File: src/rtl/gmii_tx_framer.sv
// GMII transmit framer: wraps a host byte stream in preamble/SFD, pads short
// frames with zeros up to MIN_LEN and enforces an inter-packet gap.
module gmii_tx_framer #(
  parameter int PREAMBLE_LEN = 7,
  parameter int MIN_LEN      = 60,
  parameter int IPG_LEN      = 12
) (
  input  logic        clk,
  input  logic        mr_main_reset,
  input  logic [7:0]  s_data,
  input  logic        s_valid,
  input  logic        s_last,
  input  logic        s_error,
  output logic        s_ready,
  output logic [7:0]  TXD,
  output logic        TX_EN,
  output logic        TX_ER,
  output logic        busy,
  output logic [15:0] frame_count
);

  typedef enum logic [2:0] {IDLE, PREAMBLE, SFD, DATA, PAD, IPG} state_t;

  localparam logic [3:0]  PRE_LAST = 4'(PREAMBLE_LEN - 1);
  localparam logic [7:0]  IPG_LAST = 8'(IPG_LEN - 1);
  localparam logic [10:0] MIN_CNT  = 11'(MIN_LEN);

  state_t      state_reg;
  logic [3:0]  pre_cnt_reg;
  logic [7:0]  ipg_cnt_reg;
  logic [10:0] byte_cnt_reg;
  logic        last_seen_reg;
  logic [7:0]  txd_reg;
  logic        tx_en_reg;
  logic        tx_er_reg;
  logic [15:0] frame_count_reg;

  logic        transfer;
  logic [10:0] byte_cnt_inc;

  // byte_cnt_reg counts the data/pad byte currently on TXD (1-based).
  assign s_ready      = (state_reg == SFD) || (state_reg == DATA && !last_seen_reg);
  assign busy         = (state_reg != IDLE);
  assign transfer     = s_valid & s_ready;
  assign byte_cnt_inc = (byte_cnt_reg == 11'h7FF) ? byte_cnt_reg : byte_cnt_reg + 11'd1;

  assign TXD         = txd_reg;
  assign TX_EN       = tx_en_reg;
  assign TX_ER       = tx_er_reg;
  assign frame_count = frame_count_reg;

  always_ff @(posedge clk or negedge mr_main_reset) begin
    if (!mr_main_reset) begin
      state_reg       <= IDLE;
      pre_cnt_reg     <= 4'd0;
      ipg_cnt_reg     <= 8'd0;
      byte_cnt_reg    <= 11'd0;
      last_seen_reg   <= 1'b0;
      txd_reg         <= 8'h00;
      tx_en_reg       <= 1'b0;
      tx_er_reg       <= 1'b0;
      frame_count_reg <= 16'd0;
    end else begin
      case (state_reg)
        IDLE: begin
          if (s_valid) begin
            state_reg     <= PREAMBLE;
            txd_reg       <= 8'h55;
            tx_en_reg     <= 1'b1;
            tx_er_reg     <= 1'b0;
            pre_cnt_reg   <= 4'd0;
            byte_cnt_reg  <= 11'd0;
            last_seen_reg <= 1'b0;
          end
        end
        PREAMBLE: begin
          if (pre_cnt_reg == PRE_LAST) begin
            state_reg <= SFD;
            txd_reg   <= 8'hD5;
          end else begin
            pre_cnt_reg <= pre_cnt_reg + 4'd1;
          end
        end
        SFD, DATA: begin
          if (last_seen_reg) begin
            // Final payload byte is on TXD now; choose padding or gap.
            txd_reg   <= 8'h00;
            tx_er_reg <= 1'b0;
            if (byte_cnt_reg < MIN_CNT) begin
              state_reg    <= PAD;
              byte_cnt_reg <= byte_cnt_inc;
            end else begin
              state_reg       <= IPG;
              tx_en_reg       <= 1'b0;
              ipg_cnt_reg     <= 8'd0;
              frame_count_reg <= frame_count_reg + 16'd1;
            end
          end else begin
            state_reg    <= DATA;
            byte_cnt_reg <= byte_cnt_inc;
            if (transfer) begin
              txd_reg       <= s_data;
              tx_er_reg     <= s_error;
              last_seen_reg <= s_last;
            end else begin
              // Host underrun: keep the frame going but flag the hole.
              txd_reg   <= 8'h00;
              tx_er_reg <= 1'b1;
            end
          end
        end
        PAD: begin
          if (byte_cnt_reg >= MIN_CNT) begin
            state_reg       <= IPG;
            txd_reg         <= 8'h00;
            tx_en_reg       <= 1'b0;
            tx_er_reg       <= 1'b0;
            ipg_cnt_reg     <= 8'd0;
            frame_count_reg <= frame_count_reg + 16'd1;
          end else begin
            txd_reg      <= 8'h00;
            tx_er_reg    <= 1'b0;
            byte_cnt_reg <= byte_cnt_inc;
          end
        end
        IPG: begin
          if (ipg_cnt_reg == IPG_LAST) begin
            state_reg <= IDLE;
          end else begin
            ipg_cnt_reg <= ipg_cnt_reg + 8'd1;
          end
        end
        default: begin
          state_reg <= IDLE;
          txd_reg   <= 8'h00;
          tx_en_reg <= 1'b0;
          tx_er_reg <= 1'b0;
        end
      endcase
    end
  end

endmodule

File: config.mk
export PLATFORM = ihp-sg13g2
export DESIGN_NAME = gmii_tx_framer
export DESIGN_NICKNAME = d
export VERILOG_FILES = /design/src/rtl/gmii_tx_framer.sv
export SDC_FILE = /design/constraint.sdc
export NUM_CORES = 1
export LEC_CHECK = 0
export BUFFER_PORTS_ARGS = -buffer_cell sg13g2_buf_2
export CORE_UTILIZATION = 45
export CTS_CLUSTER_DIAMETER = 30
export DETAILED_ROUTE_END_ITERATION = 8
export GPL_ROUTABILITY_DRIVEN = 0
export PLACE_DENSITY = 0.64
export SYNTH_ARGS = -nofsm -noshare
export SYNTH_HDL_FRONTEND = slang
export SYNTH_SLANG_ARGS = --single-unit
File: constraint.sdc
create_clock -name clk -period 1.63 [get_ports clk]
set_clock_uncertainty 0.1 [all_clocks]
set_input_delay 0.326 -clock clk [delete_from_list [all_inputs] [get_ports clk]]
set_output_delay 0.326 -clock clk [all_outputs]
set_load 0.01 [all_outputs]
== Yosys cells after proc, flatten, opt, wreduce, memory -nomap -nowiden ==
Cells that the tools add are included.

* Flip-flop bits (word level): 53
* Bits in latches: 0
* Memory bits (writable): 0
* Bits in read-only memories: 0
* Input port bits: 13
* Output and inout port bits: 28
* Logic and storage cells: 99
* Memories kept: 0

* $add $sub $neg: 4
* $mul: 0
* Div/mod/pow operators: 0
* Order comparisons: 2
* Equality and inequality tests: 18
* Shift operators: 0
* Mux-type cells: 42
* Bitwise logic cells: 3
* Reduce and logical (&&, ||, !) cells: 21

{| class="wikitable"
|+ Operators by type and width
! cell !! count
|-
| 2-to-1 mux 8 bit || 8
|-
| 2-to-1 mux 11 bit || 5
|-
| 2-to-1 mux 16 bit || 3
|-
| one-hot mux 11 bit (3 select lines) || 1
|-
| one-hot mux 16 bit (2 select lines) || 1
|-
| one-hot mux 8 bit (4 select lines) || 1
|-
| one-hot mux 8 bit (3 select lines) || 1
|-
| != test 2 bit (second input constant) || 9
|-
| adder 16 x 1 -> 16 bit (second input constant) || 1
|-
| 2-to-1 mux 3 bit || 5
|-
| one-hot mux 3 bit (5 select lines) || 1
|-
| AND reduction 4 bit || 3
|-
| adder 11 x 1 -> 11 bit (second input constant) || 1
|-
| == test 11 bit (second input constant) || 1
|-
| greater-or-equal comparator 11 x 6 -> 1 bit (second input constant) || 1
|-
| < comparator 11 x 6 -> 1 bit (second input constant) || 1
|-
| 2-to-1 mux 1 bit || 10
|-
| AND reduction 5 bit || 2
|-
| nonzero test 3 bit || 3
|-
| adder 8 x 1 -> 8 bit (second input constant) || 1
|-
| == test 8 x 4 -> 1 bit (second input constant) || 1
|-
| 2-to-1 mux 4 bit || 2
|-
| one-hot mux 4 bit (2 select lines) || 1
|-
| == test 3 x 2 -> 1 bit (second input constant) || 2
|-
| other kinds (18) || 25
|}

== Logic depth before layout (Yosys ltp) ==
Gate-level depths: netlist of the first run.

* Word-level depth: 7
* Mapped depth: 8
* Mapped depth without buffers: 5

== Worst setup path after synthesis of the first run ==
OpenSTA, ideal clock, no wires.

* Kind: register to register
* Start point: reg byte_cnt_reg[2]
* End point: reg frame_count_reg[14] (netlist: frame_count[14])
* Library setup time: 123 ps
* Data arrival time: 1,219 ps
* Slack: 187 ps
* Cell stages (with the launch flop): 7
* Path buffers: 1
* Clock period less this slack: 1,443 ps
* Path through: dfrbpq_1 > nand4_1 > and3_1 > buf_4 > nor4_2 > nand4_1 > xnor2_1

* Cells in the longest elaborated chain, start to end: 3

{| class="wikitable"
|+ RTL lines
! item !! RTL line !! text
|-
| start: declaration || 31 || <nowiki>logic [10:0] byte_cnt_reg;</nowiki>
|-
| start signal: assignment || 91 || <nowiki>byte_cnt_reg <= byte_cnt_inc;</nowiki>
|-
| start signal: assignment || 100 || <nowiki>byte_cnt_reg <= byte_cnt_inc;</nowiki>
|-
| start signal: assignment || 123 || <nowiki>byte_cnt_reg <= byte_cnt_inc;</nowiki>
|-
| greater-or-equal comparator 11 x 6 -> 1 bit / < comparator 11 x 6 -> 1 bit (equally long branches) || 113, 89 ||
|-
| != test 2 bit (no line) || -- ||
|-
| AND reduction 4 bit (no line) (*) || -- ||
|-
| end signal: assignment || 96 || <nowiki>frame_count_reg <= frame_count_reg + 16'd1;</nowiki>
|-
| end signal: assignment || 119 || <nowiki>frame_count_reg <= frame_count_reg + 16'd1;</nowiki>
|-
| end: declaration || 36 || <nowiki>logic [15:0] frame_count_reg;</nowiki>
|}

Mark *: on every way between the ends. The rest lies on a longest branch, timed or not.
A chain may end at the register's enable or synchronous reset.

== Worst setup path after layout of the first run ==
* Start point: reg state_reg[1]
* End point: reg frame_count_reg[6] (netlist: frame_count[6])

* Cells in the longest elaborated chain, start to end: 4

{| class="wikitable"
|+ RTL lines
! item !! RTL line !! text
|-
| start: declaration || 28 || <nowiki>state_t state_reg;</nowiki>
|-
| start signal: assignment || 54 || <nowiki>state_reg <= IDLE;</nowiki>
|-
| start signal: assignment || 67 || <nowiki>state_reg <= PREAMBLE;</nowiki>
|-
| start signal: assignment || 78 || <nowiki>state_reg <= SFD;</nowiki>
|-
| == test 3 x 2 -> 1 bit || 64 || <nowiki>case (state_reg)</nowiki>
|-
| OR reduction 2 bit || 64 ||
|-
| != test 2 bit (no line) / nonzero test 2 bit (equally long branches) || -- ||
|-
| AND reduction 4 bit (no line) || -- ||
|}

Parallel ways exist; a longest one is shown, timed or not.

==> impl_metrics.yaml, run 1 <==
cts:
  cts_setup_buffers: 0
  cts-resized-gates: 0
  clk_path_buf_depth: 2
  cts_tree: "done"
  cts_hold_buffers: 0
  cts.sinks: 53
  root_buffer: "buf_4"
  clkTransAtPathRegs_ns: 0.05
  numCtsBuffers: 9
  insertion_delay_ns: 0.23
  htreeDepth: 3
route:
  wire_per_inst_um: 23.2
  drt_pre_antenna_iters: 4
  wl_mm: 7.67
  drtAntennaViolNets: 0
  remaining_drc_errors: 0
  vias: 1971
  dr.first_iter.drc_count: 106
  viasPerCell: 5.97
global_route:
  antenna_found_initial: 0
  grt_pass1_wl_mm: 12.4
  grt_max_degree: 9
  overflow: 0
  grt_pass1_vias: 2028
  grtUsageTotal: 0.0569
final_layout:
  fillers: 600
  nNetsFinal: 342
  antennaDiodeCount: 0
  fin_util: 0.533
  multi_input_area_mm2: 0.00200
  instances_no_fill: 330
  largest_reg_flops: 16
  regArea_mm2: 0.00260
  layout-drive-gt1-share: 0.176
  syn2layout_area_growth_pct: 12.4
floorplan:
  ioPinCount: 41
  tap_cells: 0
  dieArea_mm2: 0.0190
  dieWidth_um: 138
  die_h_um: 138
  floorplan.initialDensity: 0.474
  core_mm2: 0.0100
  rows: 26
power_and_ir_drop:
  leakage_nw: 311
  power_w: 0.00358
  vdd.ir_drop.worst_v: 0.00480
  power_density_mw_per_mm2: 668
timing:
  final_max_slew_viol_count: 0
  setup_tns_ns: 0
  rsz0062_at_grt: "false"
  tightest_slew_ns: 0.318
  drv_fanout: 0
  max_freq_mhz: 668
  slew_headroom: 0.873
  timing.final.crit_share: 0.918
  hold_violations: 0
  setup_viol: 0
  fin_crit_ns: 1.50
yosys:
  mappedNetlistArea_mm2: 0.00476
  synth.distinct_cells: 31
  postSynthCellCount: 264
  synth_nets: 277
  seq_area_frac_synth: 0.545
  avgSynthCellArea_um2: 18.0
  synth_seq_cells: 53
  yosys_warnings: 1
  synth-main-ff-cell: "dfrbpq_1"
critical_path:
  endpoint_kind: "flop"
  critical_path_peak_fanout: 6
  worstPathArrival_ns: 1.51
  startpoint_type: "flop"
  worstPathRequired_ns: 1.64
  critical_path_class: "reg -> reg"
placement:
  placed_cells: 318
  portBuffers: 40
  hpwl_mm: 5.94
run:
  drv_cap: 0
status:
  status: "finished, final reports clean"
min_path:
  worstHoldPathType: "in -> reg"
[routing by layer]
| metal | routed length [um] | global-route usage |
|---|---|---|
| Metal2 | 4260 | 0.148 |
| Metal4 | 68 | 0 |
| Metal5 | 0 | 0 |
| Metal3 | 3340 | 0.0876 |
[report_power, final]
group	total [W]	internal, W	switching (W)
registers	0.00225	0.00212	0.000134
clock network	0.000479	0.000209	0.000270
logic	0.000848	0.000387	0.000461
total	0.00358	0.00271	0.000865
[cell families (layout without fill, tap and decap cells)]
family,Yosys count,in the layout,share of synthesized area
DFF,53,53,0.545
buffers and inverters,19,85,0.0335
and+or+nand+nor,120,120,0.237
xor gates and xnor gates,25,25,0.0762
AOI/OAI and AO/OA,42,42,0.0888
muxes,5,5,0.0191
[metrics by stage]
step | setup slack (ns) | hold WS [ns] | cell area, um^2
finish | 0.134 | 0.185 | 5350
detailed placement | 0.177 | 0.175 | 5200
global placement | 0.182 | 0.171 | 5200
global route | 0.0281 | 0.163 | 5350
CTS | 0.154 | 0.170 | 5350
floorplan | 0.187 | 0.186 | 4760
[cells in the mapped netlist, drive strengths merged (2+ instances only)]
| cell type | count | area, um^2 |
|---|---|---|
| dfrbpq | 53 | 2600 |
| nor2 | 24 | 174 |
| a21oi | 18 | 163 |
| nand2 | 18 | 131 |
| nand3 | 13 | 118 |
| xnor2 | 13 | 189 |
| xor2 | 12 | 174 |
| inv | 11 | 59.9 |
| nor3 | 11 | 99.8 |
| o21ai | 11 | 99.8 |
| a21o | 10 | 127 |
| nand4 | 10 | 109 |
| and2 | 8 | 72.6 |
| buf | 8 | 99.8 |
| or3 | 7 | 90.7 |
| and3 | 6 | 76.2 |
| nand2b | 6 | 54.4 |
| mux2 | 5 | 90.7 |
| nor2b | 4 | 36.3 |
| nor4 | 4 | 54.4 |
| a22oi | 3 | 32.5 |
| nand3b | 3 | 38.1 |
| or2 | 3 | 29.0 |
| or4 | 2 | 29.0 |
[cell type report]
cell class | instances | share of cell area
Clock buffer | 9 | 0.0244
Sequential cell | 53 | 0.485
Timing Repair Buffer | 62 | 0.101
Multi-Input combinational cell | 192 | 0.375
Clock inverter | 3 | 0.00305
Inverter | 11 | 0.0112
[critical path, cell delays in order, from the launching register on]
cell      delay [ns]
dfrbpq_1        0.21
nor2_1          0.20
a22oi_1         0.23
nor3_1          0.33
nand4_1         0.20
xnor2_1         0.11
[cell usage in the layout, fill, tap and decap left out, drive strengths merged]
cell / n
buf: 71
dfrbpq: 53
nor2: 24
a21oi: 18
nand2: 18
inv: 14
nand3: 13
xnor2: 13
xor2: 12
nor3: 11
o21ai: 11
nand4: 10
a21o: 10
and2: 8
or3: 7
nand2b: 6
and3: 6
mux2: 5
nor2b: 4
nor4: 4
nand3b: 3
a22oi: 3
or2: 3
or4: 2
and4: 1
[final timing paths]
check	from	to	slack (ns)	cells after the start
setup reg to reg	state_reg[1]	frame_count[6]	0.13	5
max in group asynchronous	mr_main_reset	TX_ER	0.82	3
setup / recovery	state_reg[1]	frame_count[6]	0.13	5
min in group asynchronous	mr_main_reset	frame_count[9]	0.21	1
hold reg to reg	frame_count[15]	frame_count[15]	0.18	1
hold / removal	s_data[7]	TXD[7]	0.18	3
Power figures use the tool's default switching activity.
==> run 2: changes to the inputs <==
- clock period: 1.63 -> 1.7 ns (I/O delays scaled with it)
==> run 2 against run 1 <==
First-iteration DRC count shrank 1.9%; sequential cell count is the same; total power decreased by 4.3%; sequential power decreased by 4%; final area shrank 0.51%; register-to-register slack improved by 0.09 ns; critical path type unchanged; largest power group unchanged; highest routed layer unchanged.
==> impl_metrics.yaml, run 2 (synthesized netlist as in run 1, its figures left out) <==
power_and_ir_drop:
  leakage_nw: 322
  power_w: 0.00342
  power_density_mw_per_mm2: 643
  vdd.ir_drop.worst_v: 0.0128
timing:
  max_freq_mhz: 677
  tightest_slew_ns: 0.332
  setup_tns_ns: 0
  slew_headroom: 0.867
  rsz0062_at_grt: "false"
  setup_ws_ns: 0.223
  whs_ns: 0.186
  setup_viol: 0
  final_max_slew_viol_count: 0
  timing.final.crit_share: 0.869
  fin_crit_ns: 1.48
  hold_violations: 0
  drv_fanout: 0
floorplan:
  tap_cells: 0
  core_mm2: 0.0100
  die_h_um: 138
  ioPinCount: 41
  rows: 26
  dieArea_mm2: 0.0190
  floorplan.initialDensity: 0.474
  dieWidth_um: 138
critical_path:
  worst_path_largest_cell_delay_ns: 0.33
  cp_num_cells: 5
  crit_family: "simple AND/OR/NAND/NOR gates"
  worstPathArrival_ns: 1.48
  worstReg2RegEnd: "frame_count[14]"
  startpoint_type: "flop"
  worstPathRequired_ns: 1.71
  path_buf_inv: 0
  critical_path_class: "reg -> reg"
  path_cells: "nand4_1 -> and3_1 -> nor4_2 -> nand4_1 -> xnor2_1"
  r2r_start: "byte_cnt_reg[2]"
  rrSetupSlack_ns: 0.22
  critical_path_peak_fanout: 7
  r2r_cells: 5
  crit_end: "frame_count[14]"
  startpoint: "byte_cnt_reg[2]"
  endpoint_kind: "flop"
  crit_path_frequent_cell: "nand4_1"
  cp_slowest_cell: "nor4_2"
cts:
  cts-resized-gates: 0
  clkTransAtPathRegs_ns: 0.05
  cts_setup_buffers: 0
  root_buffer: "buf_4"
  cts_tree: "done"
  insertion_delay_ns: 0.22
  htreeDepth: 3
  numCtsBuffers: 9
  cts.sinks: 53
  cts_hold_buffers: 0
  clk_path_buf_depth: 2
placement:
  dpl_worst_slack_ns: 0.213
  hpwl_mm: 5.73
  portBuffers: 40
route:
  drt-metal2-wl_mm: 3.93
  wl_mm: 7.38
  drtAntennaViolNets: 0
  viasPerCell: 5.98
  dr.first_iter.drc_count: 104
  dr_wl_metal3_mm: 3.36
  vias: 1961
  wire_per_inst_um: 22.5
  drt_pre_antenna_iters: 4
  remaining_drc_errors: 0
  metal4_wirelength_um: 85
global_route:
  overflow: 0
  grt_max_degree: 9
  antenna_found_initial: 0
  top_usage_layer: "Metal2"
  gr-usage-metal2: 0.137
  grt_use_metal3: 0.0894
  grtUsageTotal: 0.0552
  grt_pass1_vias: 2114
  grt_pass1_wl_mm: 12.4
  grtUsagemetal4: 0
run:
  drv_cap: 0
final_layout:
  syn2layout_area_growth_pct: 11.8
  antennaDiodeCount: 0
  layout-drive-gt1-share: 0.174
  nNetsFinal: 340
  mostFrequentLayoutCell: "dfrbpq_1"
  largest_reg_flops: 16
  layout_common_cells: "dfrbpq_1, buf_2, nor2_1"
  fin_util: 0.530
min_path:
  worstHoldPathType: "reg -> reg"
status:
  status: "finished, final reports clean"
run 2: cell types whose count changed in the layout (fill, tap and decap cells not counted), sizes merged:
| cell | change |
|---|---|
| buf | -2 |
run 2: final cells by class:
class | instances | area, um^2
Fill cell | 559 | 4720
Multi-Input combinational cell | 192 | 2000
Clock inverter | 3 | 16.3
Timing Repair Buffer | 60 | 515
Clock buffer | 9 | 131
Inverter | 11 | 59.9
Sequential cell | 53 | 2600
run 2: stage by stage:
stage               instance area (um^2)  std cells
finish                              5320        328
global route                        5320        328
CTS                                 5320        328
detailed placement                  5180        316
global placement                    5180        316
floorplan                           4760        264
run 2: report_power, final:
group	total, W	internal (W)	switching [W]
Clock	0.000461	0.000201	0.000260
Combinational	0.000811	0.000370	0.000441
Sequential	0.00215	0.00203	0.000122
run 2: worst min path at each step:
stage / startpoint / end / slack, ns / depth (start not counted)
after detailed placement: frame_count[15] / frame_count[15] / 0.17 / 1
after floorplan: frame_count[15] / frame_count[15] / 0.19 / 1
after global routing: frame_count[15] / frame_count[15] / 0.20 / 1
final: frame_count[15] / frame_count[15] / 0.19 / 1
after CTS: frame_count[15] / frame_count[15] / 0.19 / 1
after global placement: frame_count[15] / frame_count[15] / 0.17 / 1
run 2: layer usage:
metal,share of wire,up-vias
Metal4,0.012,0
Metal2,0.53,861
Metal5,0,-
Metal1,-,1088
Metal3,0.45,12
